Note: the PDK is modified. The flow below ran on ASAP7 with modified .lib files, in which the cells' delays, pin capacitances and power were randomly rescaled. The results are therefore not those of the original ASAP7. The other PDK files (.lef, .gds, wire RC) are unchanged.

### src/rtl/alu_arbiter.sv
// rtl/alu_arbiter.sv - round-robin arbiter sharing one ALU between two requesters
// Optional feature macro: ALU_ARB_LOCK_EN (lock ports for atomic multi-op sequences)
module alu_arbiter #(
  parameter int DATA_W = 32,
  parameter int CTRL_W = 3
) (
  input  logic              clk,
  input  logic              rst,
  input  logic              req0_valid,
  output logic              req0_ready,
  input  logic [CTRL_W-1:0] req0_ctrl,
  input  logic [DATA_W-1:0] req0_a,
  input  logic [DATA_W-1:0] req0_b,
  input  logic              req1_valid,
  output logic              req1_ready,
  input  logic [CTRL_W-1:0] req1_ctrl,
  input  logic [DATA_W-1:0] req1_a,
  input  logic [DATA_W-1:0] req1_b,
`ifdef ALU_ARB_LOCK_EN
  input  logic              req0_lock,
  input  logic              req1_lock,
`endif
  output logic              rsp0_valid,
  output logic              rsp1_valid,
  output logic [DATA_W-1:0] rsp_data,
  output logic [CTRL_W-1:0] alu_ctrl,
  output logic [DATA_W-1:0] alu_a,
  output logic [DATA_W-1:0] alu_b,
  input  logic [DATA_W-1:0] alu_out
);

  logic stage1_valid;
  logic owner;
  logic last_grant;
  logic grant0;
  logic grant1;

`ifdef ALU_ARB_LOCK_EN
  logic lock_active;
  logic lock_owner;
`endif

  // Grant never looks at the requester's own ctrl/operands, only at valids and history.
  always_comb begin
    grant0 = 1'b0;
    grant1 = 1'b0;
    if (!rst) begin
`ifdef ALU_ARB_LOCK_EN
      if (lock_active) begin
        grant0 = req0_valid & ~lock_owner;
        grant1 = req1_valid & lock_owner;
      end else begin
        if (req0_valid && (!req1_valid || last_grant)) begin
          grant0 = 1'b1;
        end else if (req1_valid) begin
          grant1 = 1'b1;
        end
      end
`else
      if (req0_valid && (!req1_valid || last_grant)) begin
        grant0 = 1'b1;
      end else if (req1_valid) begin
        grant1 = 1'b1;
      end
`endif
    end
  end

  assign req0_ready = grant0;
  assign req1_ready = grant1;

  always_ff @(posedge clk) begin
    if (rst) begin
      alu_ctrl     <= '0;
      alu_a        <= '0;
      alu_b        <= '0;
      stage1_valid <= 1'b0;
      owner        <= 1'b0;
      last_grant   <= 1'b1;
      rsp0_valid   <= 1'b0;
      rsp1_valid   <= 1'b0;
      rsp_data     <= '0;
`ifdef ALU_ARB_LOCK_EN
      lock_active  <= 1'b0;
      lock_owner   <= 1'b0;
`endif
    end else begin
      // Operand registers only load on accept so the ALU inputs stay quiet when idle.
      if (grant0 || grant1) begin
        alu_ctrl     <= grant1 ? req1_ctrl : req0_ctrl;
        alu_a        <= grant1 ? req1_a    : req0_a;
        alu_b        <= grant1 ? req1_b    : req0_b;
        owner        <= grant1;
        last_grant   <= grant1;
        stage1_valid <= 1'b1;
`ifdef ALU_ARB_LOCK_EN
        lock_active  <= grant1 ? req1_lock : req0_lock;
        lock_owner   <= grant1;
`endif
      end else begin
        stage1_valid <= 1'b0;
      end

      rsp0_valid <= stage1_valid & ~owner;
      rsp1_valid <= stage1_valid & owner;
      if (stage1_valid) begin
        rsp_data <= alu_out;
      end
    end
  end

endmodule

### config.mk
export PLATFORM = asap7
export DESIGN_NAME = alu_arbiter
export DESIGN_NICKNAME = d
export VERILOG_FILES = /design/src/rtl/alu_arbiter.sv
export SDC_FILE = /design/constraint.sdc
export NUM_CORES = 1
export LEC_CHECK = 0
export BUFFER_PORTS_ARGS = -buffer_cell BUFx2_ASAP7_75t_R
export CORE_MARGIN = 2
export CORE_UTILIZATION = 50
export CORNER = WC
export DETAILED_ROUTE_END_ITERATION = 16
export PLACE_DENSITY = 0.84
export SETUP_SLACK_MARGIN = 40.0
export SYNTH_ARGS = -nofsm -noshare
export SYNTH_HDL_FRONTEND = slang
export SYNTH_SLANG_ARGS = --single-unit
export WC_NLDM_LIB_FILES = /design/modified/asap7sc7p5t_AO_RVT_SS_nldm_211120.lib /design/modified/asap7sc7p5t_INVBUF_RVT_SS_nldm_220122.lib /design/modified/asap7sc7p5t_OA_RVT_SS_nldm_211120.lib /design/modified/asap7sc7p5t_SIMPLE_RVT_SS_nldm_211120.lib /design/modified/asap7sc7p5t_SEQ_RVT_SS_nldm_220123.lib
### constraint.sdc
# times in ps, capacitances in fF
create_clock -name clk -period 510 [get_ports clk]
set_input_delay 51 -clock clk [delete_from_list [all_inputs] [get_ports clk]]
set_output_delay 51 -clock clk [all_outputs]
set_load 2 [all_outputs]
### asap7_excerpts/config.mk
# From asap7/config.mk (excerpt)
# A value set with ?= is a default, which the design's own settings replace.
export DONT_USE_CELLS          = *x1p*_ASAP7* *xp*_ASAP7*
export DONT_USE_CELLS          += SDF* ICG*
export PLACE_DENSITY ?= 0.60
export MIN_ROUTING_LAYER       ?= M2
export MIN_CLK_ROUTING_LAYER   ?= M4
export MAX_ROUTING_LAYER       ?= M7
### asap7_excerpts/tech.lef
# From asap7/lef/asap7_tech_1x_201209.lef (excerpt)
LAYER M1
  TYPE ROUTING ;
  DIRECTION VERTICAL ;
  PITCH 0.036 ;
  WIDTH 0.018 ;
END M1
LAYER M2
  TYPE ROUTING ;
  DIRECTION HORIZONTAL ;
  WIDTH 0.018 ;
  PITCH 0.045 0.036 ;
END M2
LAYER M3
  TYPE ROUTING ;
  DIRECTION VERTICAL ;
  PITCH 0.036 ;
  WIDTH 0.018 ;
END M3
LAYER M4
  TYPE ROUTING ;
  DIRECTION HORIZONTAL ;
  PITCH 0.048 ;
  WIDTH 0.024 ;
END M4
LAYER M5
  TYPE ROUTING ;
  DIRECTION VERTICAL ;
  PITCH 0.048 ;
  WIDTH 0.024 ;
END M5
LAYER M6
  TYPE ROUTING ;
  DIRECTION HORIZONTAL ;
  PITCH 0.064 ;
  WIDTH 0.032 ;
END M6
LAYER M7
  TYPE ROUTING ;
  DIRECTION VERTICAL ;
  PITCH 0.064 ;
  WIDTH 0.032 ;
  TYPE ROUTING ;
  DIRECTION VERTICAL ;
END M7
# From asap7/lef/asap7sc7p5t_28_R_1x_220121a.lef (excerpt)
SITE asap7sc7p5t
  CLASS CORE ;
  SIZE 0.054 BY 0.270 ;
END asap7sc7p5t
### asap7_excerpts/setRC.tcl
# From asap7/setRC.tcl (excerpt)
# kohm/um and fF/um, for estimates until the routed wires are extracted.
set_layer_rc -layer M2 -resistance 4.62311E-02 -capacitance 1.84542E-01
set_layer_rc -layer M3 -resistance 3.63251E-02 -capacitance 1.53955E-01
set_layer_rc -layer M4 -resistance 2.03083E-02 -capacitance 1.89434E-01
set_layer_rc -layer M5 -resistance 1.93005E-02 -capacitance 1.71593E-01
set_layer_rc -layer M6 -resistance 1.18619E-02 -capacitance 1.76146E-01
set_layer_rc -layer M7 -resistance 1.25311E-02 -capacitance 1.47030E-01
set_wire_rc -signal -resistance 3.23151E-02 -capacitance 1.73323E-01
set_wire_rc -clock -resistance 5.13971E-02 -capacitance 1.44549E-01
### asap7_excerpts/modified/cells.lib
/* Modified .lib (not the original ASAP7 values) */
/* Excerpt of the modified library that the flow read. Cells: for some kinds of gate, the type with
   the most total area after synthesis of the first run. It also covers part of the worst setup path
   after layout of the first run. Delay tables are given for some arcs of that path, cut to the rows
   and columns near its slews and loads. Further tables are examples, with their first few index
   points only. All files have the units and conditions of the first. Everything else is left out.
   */
/* /design/modified/asap7sc7p5t_AO_RVT_SS_nldm_211120.lib (modified) */
library (asap7sc7p5t_AO_RVT_SS_nldm_211120) {
  delay_model : table_lookup;
  capacitive_load_unit (1,ff);
  leakage_power_unit : "1pW";
  time_unit : "1ps";
  voltage_unit : "1V";
  nom_voltage : 0.63;
  lu_table_template (delay_template_7x7_x1) {
    variable_1 : input_net_transition;
    variable_2 : total_output_net_capacitance;
  }
  power_lut_template (power_template_7x7_x1) {
    variable_1 : input_transition_time;
    variable_2 : total_output_net_capacitance;
  }
  cell (AO221x1_ASAP7_75t_R) {
    area : 0.1458;
    leakage_power () {
      value : 2484.24;
    }
    pin (Y) {
      direction : output;
      function : "(A1 * A2) + (B1 * B2) + (C)";
      max_capacitance : 46.08;
      timing () {
        related_pin : "A1";
        timing_sense : positive_unate;
        timing_type : combinational;
        cell_rise (delay_template_7x7_x1) {
          index_1 ("5, 10, 20");
          index_2 ("0.72, 1.44, 2.88");
          values ( \
            "21.7625, 25.1757, 31.1206", \
            "22.6135, 26.0342, 31.9842", \
            "24.4736, 27.8898, 33.8331" \
          );
        }
      }
      internal_power () {
        related_pin : "C";
        when : "(!A1 * !A2 * !B1 * !B2)";
        rise_power (power_template_7x7_x1) {
          index_1 ("5, 10");
          index_2 ("0.72, 1.44, 2.88");
          values ( \
            "0.086022, 0.0889901, 0.0916503", \
            "0.0846559, 0.0876978, 0.0904581" \
          );
        }
      }
    }
    pin (A1) {
      direction : input;
      capacitance : 0.340981;
    }
    pin (A2) {
      direction : input;
      capacitance : 0.315641;
    }
    pin (B1) {
      direction : input;
      capacitance : 0.377252;
    }
    pin (B2) {
      direction : input;
      capacitance : 0.351828;
    }
    pin (C) {
      direction : input;
      capacitance : 0.349358;
    }
  }
}
/* /design/modified/asap7sc7p5t_INVBUF_RVT_SS_nldm_220122.lib (modified) */
library (asap7sc7p5t_INVBUF_RVT_SS_nldm_211120) {
  lu_table_template (delay_template_7x7_x1) {
    variable_1 : input_net_transition;
    variable_2 : total_output_net_capacitance;
  }
  power_lut_template (power_template_7x7_x1) {
    variable_1 : input_transition_time;
    variable_2 : total_output_net_capacitance;
  }
  cell (BUFx2_ASAP7_75t_R) {
    area : 0.0729;
    leakage_power () {
      value : 2149.93;
    }
    pin (Y) {
      direction : output;
      function : "A";
      max_capacitance : 92.16;
      timing () {
        related_pin : "A";
        timing_sense : positive_unate;
        timing_type : combinational;
        cell_rise (delay_template_7x7_x1) {
          index_1 ("160, 320");
          index_2 ("1.44, 2.88");
          values ( \
            "40.2143, 44.0265", \
            "52.6942, 57.0039" \
          );
        }
      }
      internal_power () {
        related_pin : "A";
        rise_power (power_template_7x7_x1) {
          index_1 ("5, 10");
          index_2 ("1.44, 2.88");
          values ( \
            "0.16569, 0.173237", \
            "0.1634, 0.170693" \
          );
        }
      }
    }
    pin (A) {
      direction : input;
      capacitance : 0.36468;
    }
  }
  cell (INVx1_ASAP7_75t_R) {
    area : 0.04374;
    leakage_power () {
      value : 1343.6;
    }
    pin (Y) {
      direction : output;
      function : "!A";
      max_capacitance : 46.08;
      timing () {
        related_pin : "A";
        timing_sense : negative_unate;
        timing_type : combinational;
        cell_fall (delay_template_7x7_x1) {
          index_1 ("10, 20, 40");
          index_2 ("0.72, 1.44");
          values ( \
            "6.52503, 8.75875", \
            "8.65885, 11.2211", \
            "11.6759, 15.2968" \
          );
        }
      }
    }
    pin (A) {
      direction : input;
      capacitance : 0.625067;
    }
  }
}
/* /design/modified/asap7sc7p5t_OA_RVT_SS_nldm_211120.lib (modified) */
library (asap7sc7p5t_OA_RVT_SS_nldm_211120) {
  lu_table_template (delay_template_7x7_x1) {
    variable_1 : input_net_transition;
    variable_2 : total_output_net_capacitance;
  }
  cell (OA211x2_ASAP7_75t_R) {
    area : 0.11664;
    leakage_power () {
      value : 2671.22;
    }
    pin (Y) {
      direction : output;
      function : "(A1 * B * C) + (A2 * B * C)";
      max_capacitance : 92.16;
      timing () {
        related_pin : "A1";
        timing_sense : positive_unate;
        timing_type : combinational;
        cell_rise (delay_template_7x7_x1) {
          index_1 ("5, 10, 20");
          index_2 ("1.44, 2.88");
          values ( \
            "27.9971, 32.8252", \
            "29.0238, 33.8401", \
            "31.2152, 36.0455" \
          );
        }
      }
    }
    pin (A1) {
      direction : input;
      capacitance : 0.321288;
    }
    pin (A2) {
      direction : input;
      capacitance : 0.341796;
    }
    pin (B) {
      direction : input;
      capacitance : 0.259109;
    }
    pin (C) {
      direction : input;
      capacitance : 0.266361;
    }
  }
}
/* /design/modified/asap7sc7p5t_SIMPLE_RVT_SS_nldm_211120.lib (modified) */
library (asap7sc7p5t_SIMPLE_RVT_SS_nldm_211120) {
  lu_table_template (delay_template_7x7_x1) {
    variable_1 : input_net_transition;
    variable_2 : total_output_net_capacitance;
  }
  cell (AND2x2_ASAP7_75t_R) {
    area : 0.08748;
    leakage_power () {
      value : 2213.29;
    }
    pin (Y) {
      direction : output;
      function : "(A * B)";
      max_capacitance : 92.16;
      timing () {
        related_pin : "A";
        timing_sense : positive_unate;
        timing_type : combinational;
        cell_fall (delay_template_7x7_x1) {
          index_1 ("5, 10");
          index_2 ("1.44, 2.88, 5.76");
          values ( \
            "19.3393, 22.4164, 27.6299", \
            "20.3845, 23.4657, 28.6773" \
          );
        }
      }
    }
    pin (A) {
      direction : input;
      capacitance : 0.322197;
    }
    pin (B) {
      direction : input;
      capacitance : 0.353079;
    }
  }
  cell (NAND2x1_ASAP7_75t_R) {
    area : 0.08748;
    leakage_power () {
      value : 1825.62;
    }
    pin (Y) {
      direction : output;
      function : "(!A) + (!B)";
      max_capacitance : 46.08;
      timing () {
        related_pin : "A";
        timing_sense : negative_unate;
        timing_type : combinational;
        cell_rise (delay_template_7x7_x1) {
          index_1 ("5, 10");
          index_2 ("0.72, 1.44");
          values ( \
            "10.7183, 14.1169", \
            "11.8956, 15.3234" \
          );
        }
      }
    }
    pin (A) {
      direction : input;
      capacitance : 0.897152;
    }
    pin (B) {
      direction : input;
      capacitance : 0.896711;
    }
  }
  cell (NOR2x1_ASAP7_75t_R) {
    area : 0.08748;
    leakage_power () {
      value : 2204.62;
    }
    pin (Y) {
      direction : output;
      function : "(!A * !B)";
      max_capacitance : 46.08;
      timing () {
        related_pin : "A";
        timing_sense : negative_unate;
        timing_type : combinational;
        cell_rise (delay_template_7x7_x1) {
          index_1 ("5, 10");
          index_2 ("0.72, 1.44");
          values ( \
            "12.1319, 16.1775", \
            "13.5518, 17.6274" \
          );
        }
      }
    }
    pin (A) {
      direction : input;
      capacitance : 0.987215;
    }
    pin (B) {
      direction : input;
      capacitance : 1.00344;
    }
  }
  cell (OR2x2_ASAP7_75t_R) {
    area : 0.08748;
    leakage_power () {
      value : 2212.33;
    }
    pin (Y) {
      direction : output;
      function : "(A) + (B)";
      max_capacitance : 92.16;
    }
    pin (A) {
      direction : input;
      capacitance : 0.430461;
    }
    pin (B) {
      direction : input;
      capacitance : 0.443007;
    }
  }
  cell (OR3x2_ASAP7_75t_R) {
    area : 0.10206;
    pin (Y) {
      direction : output;
      function : "(A) + (B) + (C)";
      max_capacitance : 92.16;
      timing () {
        related_pin : "C";
        timing_sense : positive_unate;
        timing_type : combinational;
        cell_fall (delay_template_7x7_x1) {
          index_1 ("5, 10");
          index_2 ("1.44, 2.88");
          values ( \
            "45.0242, 50.3628", \
            "46.0105, 51.3548" \
          );
        }
      }
    }
    pin (A) {
      direction : input;
      capacitance : 0.500263;
    }
    pin (B) {
      direction : input;
      capacitance : 0.462972;
    }
    pin (C) {
      direction : input;
      capacitance : 0.489849;
    }
  }
}
/* /design/modified/asap7sc7p5t_SEQ_RVT_SS_nldm_220123.lib (modified) */
library (asap7sc7p5t_SEQ_RVT_SS_nldm_220123) {
  lu_table_template (delay_template_7x7) {
    variable_1 : input_net_transition;
    variable_2 : total_output_net_capacitance;
  }
  power_lut_template (passive_power_template_7x1) {
    variable_1 : input_transition_time;
  }
  cell (DFFHQNx1_ASAP7_75t_R) {
    area : 0.2916;
    leakage_power () {
      value : 4124.19;
    }
    pin (QN) {
      direction : output;
      function : "IQN";
      max_capacitance : 46.08;
      timing () {
        related_pin : "CLK";
        timing_sense : non_unate;
        timing_type : rising_edge;
        cell_rise (delay_template_7x7) {
          index_1 ("20, 40, 80");
          index_2 ("0.72, 1.44, 2.88");
          values ( \
            "39.4218, 43.4663, 50.0983", \
            "43.0251, 47.0693, 53.7012", \
            "48.5003, 52.56, 59.1936" \
          );
        }
      }
    }
    pin (CLK) {
      direction : input;
      capacitance : 0.397508;
      internal_power () {
        when : "(!D * !QN)";
        fall_power (passive_power_template_7x1) {
          index_1 ("5, 10, 20");
          values ( \
            "0.451302, 0.449199, 0.445102" \
          );
        }
      }
    }
    pin (D) {
      direction : input;
      capacitance : 0.467006;
    }
    ff (IQN,IQNN) {
      clocked_on : "CLK";
      next_state : "!D";
    }
  }
}
(results with the modified .lib)
* Word-level counts from Yosys, hierarchy flattened
Index checks and enable logic that the tools add are counted.
** Storage, ports and cells
- Word-level logic and storage cells :: 25
- Output and inout bits :: 103
- Input bits :: 170
- Flip-flop bits (word level) :: 104
** Operators by class
- Reduce and logical (&&, ||, !) cells :: 4
- Muxes and demuxes :: 9
- Bitwise operators :: 3
** Operators with widths (count)
- two-way mux 32 bit :: 2
- two-way mux 1 bit :: 6
- two-way mux 3 bit :: 1
- bitwise AND 1 bit :: 2
- logical OR 1 bit :: 2
- logical AND 1 bit :: 1
- logical NOT 1 bit :: 1
- NOT 1 bit :: 1

* Logic depth before layout (Yosys ltp)
Gate-level depths: netlist of the first run.
- Depth in word-level cells :: 7
- Mapped depth :: 9
- Gate-level depth less buffers :: 6

* Least setup slack after synthesis of the first run
Ideal clock, no wire load.
- Path kind :: input -> register
- Start point :: input req0_valid
- End point :: register alu_a[24]
- Stages :: 8
- Setup time :: 13.8 ps
- Slack :: 285.5 ps
- Required time :: 496.2 ps
- Buffers on the path :: 3
- Arrival time :: 210.7 ps
- Path through :: AND2x2 -> OR3x2 -> INVx2 -> BUFx6f -> BUFx12f -> AND2x2 -> AO221x1 -> BUFx6f
** On the way
- Cells in the longest elaborated chain, start to end :: 4
- Elaborated cells between the ends (all ways) :: 7
- Those cells by class :: mux: 5; reduce/logical: 2
** RTL lines
- start: declaration :: RTL line 9 : input logic req0_valid,
- logical AND 1 bit * :: RTL line 60 : if (req0_valid && (!req1_valid || last_grant)) begin
- two-way mux 1 bit * :: RTL line 60
- two-way mux 1 bit * :: RTL line 47 : if (!rst) begin
- via req1_ready :: RTL line 15 : output logic req1_ready,
- two-way mux 32 bit or logical OR 1 bit (tied branches) :: RTL line 91, 89
- end signal: assignment :: RTL line 91 : alu_a <= grant1 ? req1_a : req0_a;
- end: declaration :: RTL line 27 : output logic [DATA_W-1:0] alu_a,
Mark *: on every way through the listed nets, which the timed path passes. The rest lies on a longest branch.
A chain may end at the register's enable or synchronous reset.

* Worst setup path after layout of the first run
- Start point :: register last_grant
- End point :: output req1_ready
** On the way
- Cells in the longest elaborated chain, start to end :: 4
** RTL lines
- start: declaration :: RTL line 34 : logic last_grant;
- start signal: assignment :: RTL line 94 : last_grant <= grant1;
- logical OR 1 bit :: RTL line 60
- logical AND 1 bit :: RTL line 60
- two-way mux 1 bit :: RTL line 60
- two-way mux 1 bit :: RTL line 47
- end: declaration :: RTL line 15
No other way between the ends.

* Cells and area after synthesis of the first run, for the excerpt's cell types
** Cells by type
- DFFHQNx1 :: count 104, area 30.326 µm²
- AO221x1 :: count 67, area 9.769 µm²
- BUFx2 :: count 111, area 8.092 µm²
- AND2x2 :: count 71, area 6.211 µm²
- INVx1 :: count 106, area 4.636 µm²
- OA211x2 :: count 32, area 3.732 µm²
- OR2x2 :: count 32, area 2.799 µm²
- NAND2x1 :: count 2, area 0.175 µm²
- OR3x2 :: count 1, area 0.102 µm²
- NOR2x1 :: count 1, area 0.087 µm²
- types not in the excerpt (7) :: count 108, area 10.352 µm²
- total :: count 635, area 76.283 µm²

* Worst setup path after layout of the first run, arc by arc
With extracted wires. A load is pins plus wire; the timer also models wire resistance, so a delay can differ from the table's value at that load.
** Launch
- Path kind :: register -> output
- Launch clock arrival :: 56.7 ps
** Arcs
- DFFHQNx1 :: arc CLK->QN, transitions rise->rise, input wire delay 0.0 ps, input slew 26.3 ps, fanout 2, output load 1.09 fF, arc delay 42.6 ps
- INVx1 :: arc A->Y, transitions rise->fall, input wire delay 0.0 ps, input slew 17.6 ps, fanout 2, output load 0.73 fF, arc delay 8.2 ps
- AND2x2 :: arc A->Y, transitions fall->fall, input wire delay 0.0 ps, input slew 7.9 ps, fanout 2, output load 1.02 fF, arc delay 19.0 ps
- OR3x2 :: arc C->Y, transitions fall->fall, input wire delay 0.1 ps, input slew 8.6 ps, fanout 2, output load 2.12 fF, arc delay 48.2 ps
- INVx2 :: arc A->Y, transitions fall->rise, input wire delay 0.2 ps, input slew 22.3 ps, fanout 68, output load 35.09 fF, arc delay 70.9 ps
- BUFx2 :: arc A->Y, transitions rise->rise, input wire delay 22.0 ps, input slew 190.5 ps, fanout 1, output load 2.35 fF, arc delay 45.0 ps
** At the end point
- Arrival time :: 313.3 ps
- Required time :: 459.0 ps
- Slack :: 145.7 ps

(results with the modified .lib)
==> reports/results.txt, run 1 <==
Vias/cell - 6.64
PwrDens - 4780 mW/mm2
Net Count, Synth - 805
die footprint - 267 um2
most common cell after layout, fill and taps aside - BUFx2
DP HPWL - 1520 um
Post-DRT Antenna Nets - 0
GRT Util Overall - 0.0866
switch share - 0.237
vias - 5784
slowest cell delay on critical path - 71 ps
ranking of synthesized cells by area - DFFHQNx1 (40%), AO221x1 (13%), BUFx2 (11%)
width of the die - 16.4 um
TNS Setup - 0 ps
IO Pins - 273
status - finished clean
critical path class - reg -> out
hold depth - 3
Die Y - 16.4 um
Core ar. - 149 um2
Critical Path RT - 459 ps
gr ovfl total - 0
CP endpoint kind - output pin
Int Power - 0.000323 W
post-synthesis cell area - 76.3 um2
clock sink count - 104
P_leak - 1340 nW
# hold bufs at CTS - 0
# nets final - 946
HP Start - rst
Max Clk Rate - 2.75 GHz
worst-path cell chain - INVx1 -> AND2x2 -> OR3x2 -> INVx2 -> BUFx2
Fin Clk Skew - 3.33 ps
n_diodes - 0
IR drop worst, VDD - 1.59 mV
Hold Path End - rsp1_valid
worst rel slew slack - 0.320
Util after Layout - 0.597
Routed Wire Length - 2010 um
layout overhead on the synthesized area - 16.5%
RSZ-0062 raised after global routing - no
Hold Crit Class - in -> reg
clock-pin slew on the worst setup and hold paths - 27 ps
largest net degree at the start of global routing - 69
Crit Reg-Reg Endpoint - alu_a[31]
global-route wire length before repair - 2890 um
vias in the first global route - 5341
TritonRoute pass-1 iters - 5
setup bufs post-CTS - 0
share of cells above drive strength 1 - 0.551
post-synthesis cell type count - 17
worst path arrival time - 313 ps
final hold vios - 0
GP Congestion - 0.568
most frequent cells in the layout - BUFx2 (272), INVx1 (105), DFFHQNx1 (104), AND2x2 (71), AND3x1 (68)
max-cap violation count - 0
Yosys reg bits - 104
Critical R2R Launch - last_grant
clock tree from TritonCTS - done
CTS Buf Count - 9
Least-Margin Pin Slew - 218 ps
DRT iter0 DRCs - 287
NetSw - 0.000100 W
Seq pwr share - 0.509
Port Buffer Count - 272
H-tree Lvls - 3
layout filler cell count - 811
row count - 45
Setup crit start kind - flip-flop
dominant cell type by area after synthesis - DFFHQNx1
share of total power in the clock network - 0.245
FF-to-FF setup slack - 233 ps
Ys Warns - 1
Worst path slowest cell - INVx2
Skew-Pair Late Insertion Delay - 57 ps
drt drc - 0
post-CTS sizing - 0
R2R cell count - 6
Mean Syn Cell Area - 0.120 um2
endpoints failing setup - 0
logic gate share of total power - 0.246
CTS Buffer Depth - 2
initial core utilization - 0.512
CTS root buf - BUFx4
Synth top area share - 0.398
Tmin final - 364 ps
Slew Limit Fails - 0
Syn Inst Count - 635
Seq/Total Area, Yosys - 0.398
fin crit share - 0.714
maximum fanout along the worst path - 68
WL/cell - 2.31 um
[Yosys cell counts]
library cell,number
OR2x2,32
AND3x1,68
OR3x2,1
BUFx6f,10
NAND2x1,2
AO221x1,67
INVx1,106
AND2x2,71
NOR2x1,1
BUFx3,23
OR3x1,2
BUFx2,111
INVx2,1
OA211x2,32
BUFx12f,2
AO21x1,2
DFFHQNx1,104
[power groups by stage]
stage                     combinational, W  clock [W]  sequential (W)
final                             0.000104   0.000104        0.000216
after global routing              0.000110   0.000111        0.000216
after global placement            0.000104          0        0.000222
after detailed placement          0.000105          0        0.000222
after floorplan                  0.0000856          0        0.000221
after CTS                         0.000105   0.000105        0.000216
[metrics by stage]
step	hold WS (ps)	cells	area, um2	power, W	setup slack (ps)
after floorplan	48.6	635	76.3	0.000306	285
after global placement	46.2	855	87.2	0.000326	195
after detailed placement	46.1	855	87.2	0.000327	196
after CTS	24.3	871	88.9	0.000427	152
after global routing	21.5	871	88.9	0.000437	125
final	27.0	871	88.9	0.000425	146
[sequential cells by signal, indices dropped and copies added (netlist names)]
name          cells
rsp_data         32
last_grant        1
rsp0_valid        1
alu_ctrl          3
alu_a            32
owner             1
alu_b            32
rsp1_valid        1
stage1_valid      1
[area by class of cell]
class	instances	area [um2]	share of cell area
repair buffers	276	20.4	0.230
clock inverters	3	0.190	0.00213
inverters	107	4.71	0.0530
flip-flops and latches	104	30.3	0.341
multi-input cells	278	29.2	0.328
clock buffers	13	1.41	0.0159
well taps	90	2.62	0.0295
[critical path, delay by kind of cell (launching register included)]
family	cells	cell delay, ps
buf+inv	3	124
flops	1	43
simple gates	2	67
[cells by family after synthesis]
family          after synthesis  synth area share
buf+inv                     253             0.220
simple gates                177             0.203
flops                       104             0.398
compound gates              101             0.179
[worst max path at each step]
stage,from,slack (ps),cells past startpoint,end
final,last_grant,146,5,req1_ready
after global routing,last_grant,125,5,req1_ready
after CTS,last_grant,152,5,req1_ready
after detailed placement,req0_valid,196,5,req1_ready
after global placement,req0_valid,195,5,req1_ready
after floorplan,req0_valid,285,8,alu_a[24]
[metal layers]
layer	wire (um)	global-route usage
M7	0	0
M6	0	0
M5	276	0.0707
M4	388	0.0706
M3	720	0.129
M2	626	0.168
(Power assumes the default switching activity.)
==> inputs of run 2 (changes only) <==
CORE_UTILIZATION = 49   (was 50)
PLACE_DENSITY = 0.82   (was 0.84)
clock period = 375 ps   (was 510 ps; I/O delays follow)
(results with the modified .lib)
==> run 2 against run 1 <==
  * Worst hold slack got worse by 15 ps
  * Clock skew rose by 0.20 ps
  * Non-clock buffer count rose by 3
  * Register-to-register slack got worse by 110 ps
  * Critical path type unchanged
==> reports/results.txt, run 2 (same netlist as run 1, synthesis figures left out) <==
share of total power in the clock network - 0.261
Least-Margin Pin Slew - 159 ps
Routed Wire Length - 2090 um
gr ovfl total - 0
TritonRoute pass-1 iters - 4
DRT iter0 DRCs - 217
layout overhead on the synthesized area - 17.3%
width of the die - 16.5 um
post-route cell area - 89.4 um2
Hold Crit Class - in -> reg
RSZ-0062 raised after global routing - no
n_diodes - 0
WL/cell - 2.40 um
CTS root buf - BUFx4
Max Clk Rate - 3.46 GHz
post-CTS sizing - 0
Post-DRT Antenna Nets - 0
setup bufs post-CTS - 0
fin crit share - 0.771
# nets final - 949
drt drc - 0
Slew Limit Fails - 0
worst-path cell chain - INVx1 -> AND2x2 -> OR3x2 -> INVx2 -> BUFx2
PwrDens - 6610 mW/mm2
most common cell after layout, fill and taps aside - BUFx2
most frequent cells in the layout - BUFx2 (272), INVx1 (105), DFFHQNx1 (104), AND2x2 (71), AND3x1 (68)
DP Worst Slack - 116 ps
WHS - 12.4 ps
Largest regs - alu_a x32, alu_b x32, rsp_data x32
# hold bufs at CTS - 0
Critical Path RT - 338 ps
clock tree from TritonCTS - done
largest net degree at the start of global routing - 69
Placed Area - 87.7 um2
M2 WL - 687 um
initial core utilization - 0.506
fin worst setup slack - 86.0 ps
CTS Buf Count - 9
IO Pins - 273
Setup crit start kind - flip-flop
area of the multi-input gates - 29.2 um2
Tmin final - 289 ps
Fin Clk Skew - 3.53 ps
TNS Setup - 0 ps
logic gate share of total power - 0.245
P_leak - 1360 nW
Int Power - 0.000450 W
max-cap violation count - 0
top routing layer in use - M5
flip-flop and latch area - 30.3 um2
IR drop worst, VDD - 2.29 mV
Die Y - 16.5 um
NetSw - 0.000140 W
row count - 45
maximum fanout along the worst path - 29
CP endpoint kind - output pin
share of cells above drive strength 1 - 0.551
endpoints failing setup - 0
vias in the first global route - 5711
switch share - 0.237
vias - 6012
CTS Buffer Depth - 2
Skew-Pair Late Insertion Delay - 58 ps
status - finished clean
H-tree Lvls - 3
Seq pwr share - 0.494
GP Congestion - 0.603
global-route wire length before repair - 3050 um
Worst path slowest cell - OR3x2
clock-pin slew on the worst setup and hold paths - 29 ps
worst path arrival time - 252 ps
worst rel slew slack - 0.502
M3 WL post-DR - 811 um
critical path class - reg -> out
Port Buffer Count - 272
slowest cell delay on critical path - 48 ps
Final Power - 0.000591 W
DP HPWL - 1630 um
die footprint - 271 um2
clock sink count - 104
M4 WL post-DR - 367 um
layout filler cell count - 781
Core ar. - 151 um2
GRT Util Overall - 0.0898
final hold vios - 0
Vias/cell - 6.89
## run 2: final cells by class
class                      count  share of cell area
multi-input combinational    278               0.326
tap                           90              0.0293
inverter                     107              0.0526
clock buffer                  11              0.0168
clock inverter                 3             0.00293
timing repair buffer         279               0.233
sequential                   104               0.339
## run 2: final timing paths
kind	from	end	slack, ps	depth (start not counted)
worst max-delay path	last_grant	req1_ready	86	5
worst min-delay path	req0_ctrl[0]	alu_ctrl[0]	12	3
worst max register to register	last_grant	alu_b[14]	125	7
worst min register to register	owner	rsp0_valid	44	1
## run 2: routing by layer
layer  GRT usage  vias up
M7             0        -
M6             0        0
M5        0.0571        0
M4        0.0655      176
M3         0.151      603
M2         0.174     2954
M1             -     2279
## run 2: power groups by stage
stage	combinational, W	sequential (W)	clock (W)
final	0.000145	0.000292	0.000154
after global routing	0.000152	0.000293	0.000163
after CTS	0.000146	0.000292	0.000156
after detailed placement	0.000146	0.000301	0
after global placement	0.000144	0.000301	0
after floorplan	0.000116	0.000300	0
## run 2: critical path, delay by kind of cell (launching register included)
family	cells	cell delay, ps
DFF	1	43
and+or+nand+nor	2	67
buffers and inverters	3	77
## run 2: per-stage QoR
stage / utilization / cells
floorplan: - / 635
global placement: 0.581 / 858
detailed placement: 0.581 / 858
CTS: 0.593 / 872
global route: 0.593 / 872
finish: 0.593 / 872
==> inputs of run 3 (changes only) <==
clock period = 270 ps   (was 375 ps; I/O delays follow)
(results with the modified .lib)
==> run 3 against run 2 <==
  * Count of clock-buffer cells in the layout stayed put
  * Final cell count increased by 10%
  * Global-route usage up 0.16 points
  * Combinational power increased by 54%
  * Worst hold slack got worse by 8.6 ps
  * Critical path depth did not move
  * Total power is 49% higher
  * Setup slack lost 49 ps
  * Via count rose by 6.7%
  * Non-clock buffer count increased by 85
==> reports/results.txt, run 3 (same netlist as run 1, synthesis figures left out) <==
R2R cell count - 6
clock tree from TritonCTS - done
critical path class - reg -> out
Setup crit start kind - flip-flop
fin crit share - 0.863
Max Clk Rate - 4.29 GHz
flip-flop and latch area - 30.3 um2
WL/cell - 2.33 um
max-cap violation count - 0
Least-Margin Pin Slew - 162 ps
CTS Buffer Depth - 2
layout overhead on the synthesized area - 26.9%
HP Start - req0_b[22]
CTS root buf - BUFx4
maximum fanout along the worst path - 2
TNS Setup - 0 ps
worst rel slew slack - 0.494
Placed Area - 88.0 um2
row count - 45
worst path arrival time - 206 ps
share of cells above drive strength 1 - 0.596
vias in the first global route - 5818
drt drc - 0
# nets final - 1034
Crit Reg-Reg Endpoint - alu_ctrl[0]
TritonRoute pass-1 iters - 4
n_diodes - 0
vias - 6415
width of the die - 16.5 um
GP Congestion - 0.596
clock-pin slew on the worst setup and hold paths - 29 ps
Vias/cell - 6.69
DRT iter0 DRCs - 264
global-route wire length before repair - 3110 um
Post-DRT Antenna Nets - 0
H-tree Lvls - 3
Slew Limit Fails - 0
Hold Crit Class - in -> reg
Worst Setup EP - req1_ready
P_leak - 1500 nW
die footprint - 271 um2
CP startpoint - last_grant
clock sink count - 104
DP HPWL - 1660 um
status - finished clean
DP Worst Slack - 39.0 ps
initial core utilization - 0.506
Die Y - 16.5 um
most frequent cells in the layout - BUFx2 (351), INVx1 (105), DFFHQNx1 (104), AND2x2 (71), AND3x1 (68)
most common cell after layout, fill and taps aside - BUFx2
endpoints failing setup - 0
CTS Buf Count - 9
CP endpoint kind - output pin
Port Buffer Count - 272
gr ovfl total - 0
IO Pins - 273
largest net degree at the start of global routing - 69
IR drop worst, VDD - 4.83 mV
final hold vios - 0
RSZ-0062 raised after global routing - yes
Critical Path RT - 243 ps
layout filler cell count - 701
Core ar. - 151 um2
Tmin final - 233 ps
Critical R2R Launch - last_grant
PwrDens - 9130 mW/mm2
Skew-Pair Late Insertion Delay - 59 ps
fin worst setup slack - 37.0 ps
GRT Util Overall - 0.0914
Largest regs - alu_a x32, alu_b x32, rsp_data x32
Routed Wire Length - 2230 um
post-route cell area - 96.8 um2
FF-to-FF setup slack - 38 ps
Fin Clk Skew - 4.36 ps
area of the multi-input gates - 29.2 um2
run 3: changes by cell type in the layout (fill, tap and decap cells not counted):
cell and delta:
INVx5 +1, BUFx6f +3, INVx6 +1, BUFx24 +1, BUFx2 +79, BUFx12f +2
run 3: worst min-delay path by stage:
stage	endpoint	slack (ps)	cells past startpoint
CTS	alu_b[8]	0.01	3
detailed placement	rsp0_valid	48	1
finish	alu_b[22]	4	3
global placement	rsp0_valid	47	1
global route	alu_a[18]	0.006	3
floorplan	rsp1_valid	38	2
run 3: where the power goes:
part,total [W],leakage (nW),switching (W),internal [W]
combinational,0.000224,1060,0.0000843,0.000138
clock,0.000255,53.6,0.000117,0.000138
sequential,0.000405,389,0.00000920,0.000396
total,0.000884,1500,0.000211,0.000672
run 3: worst max-delay path, stage by stage (launching register included):
cell      delay (ps)
DFFHQNx1          44
INVx1             10
AND2x2            19
OR3x2             49
INVx4             10
BUFx6f            15
run 3: cell type report:
type / instances / area share
timing repair buffer: 364 / 0.286
clock inverter: 5 / 0.00467
multi-input combinational: 278 / 0.301
clock buffer: 11 / 0.0185
sequential: 104 / 0.313
tap: 90 / 0.0271
inverter: 107 / 0.0489
run 3: per-stage QoR:
| stage | hold slack (ps) | util | instances | power (W) |
|---|---|---|---|---|
| after floorplan | 38.2 | - | 635 | 0.000577 |
| after global placement | 47.4 | 0.583 | 860 | 0.000617 |
| after detailed placement | 47.7 | 0.583 | 860 | 0.000620 |
| after CTS | 0.0132 | 0.607 | 892 | 0.000869 |
| after global routing | 0.00590 | 0.642 | 959 | 0.000908 |
| final | 3.77 | 0.642 | 959 | 0.000884 |
run 3: repair_timing:
item,4_1_cts,5_1_grt
pin swaps,2,0
setup buffers,1,1
gates resized for setup,5,4
hold endpoints to repair,16,59
gates cloned,0,1
hold buffers,15,65
endpoints found under the setup margin,12,49
run 3: metal layers:
layer / vias to the layer above / global-route usage / wire length (um)
M7: - / 0 / 0
M6: 0 / 0 / 0
M5: 2 / 0.0611 / 248
M4: 177 / 0.0594 / 362
M3: 593 / 0.158 / 924
M2: 3192 / 0.176 / 698
M1: 2451 / - / -
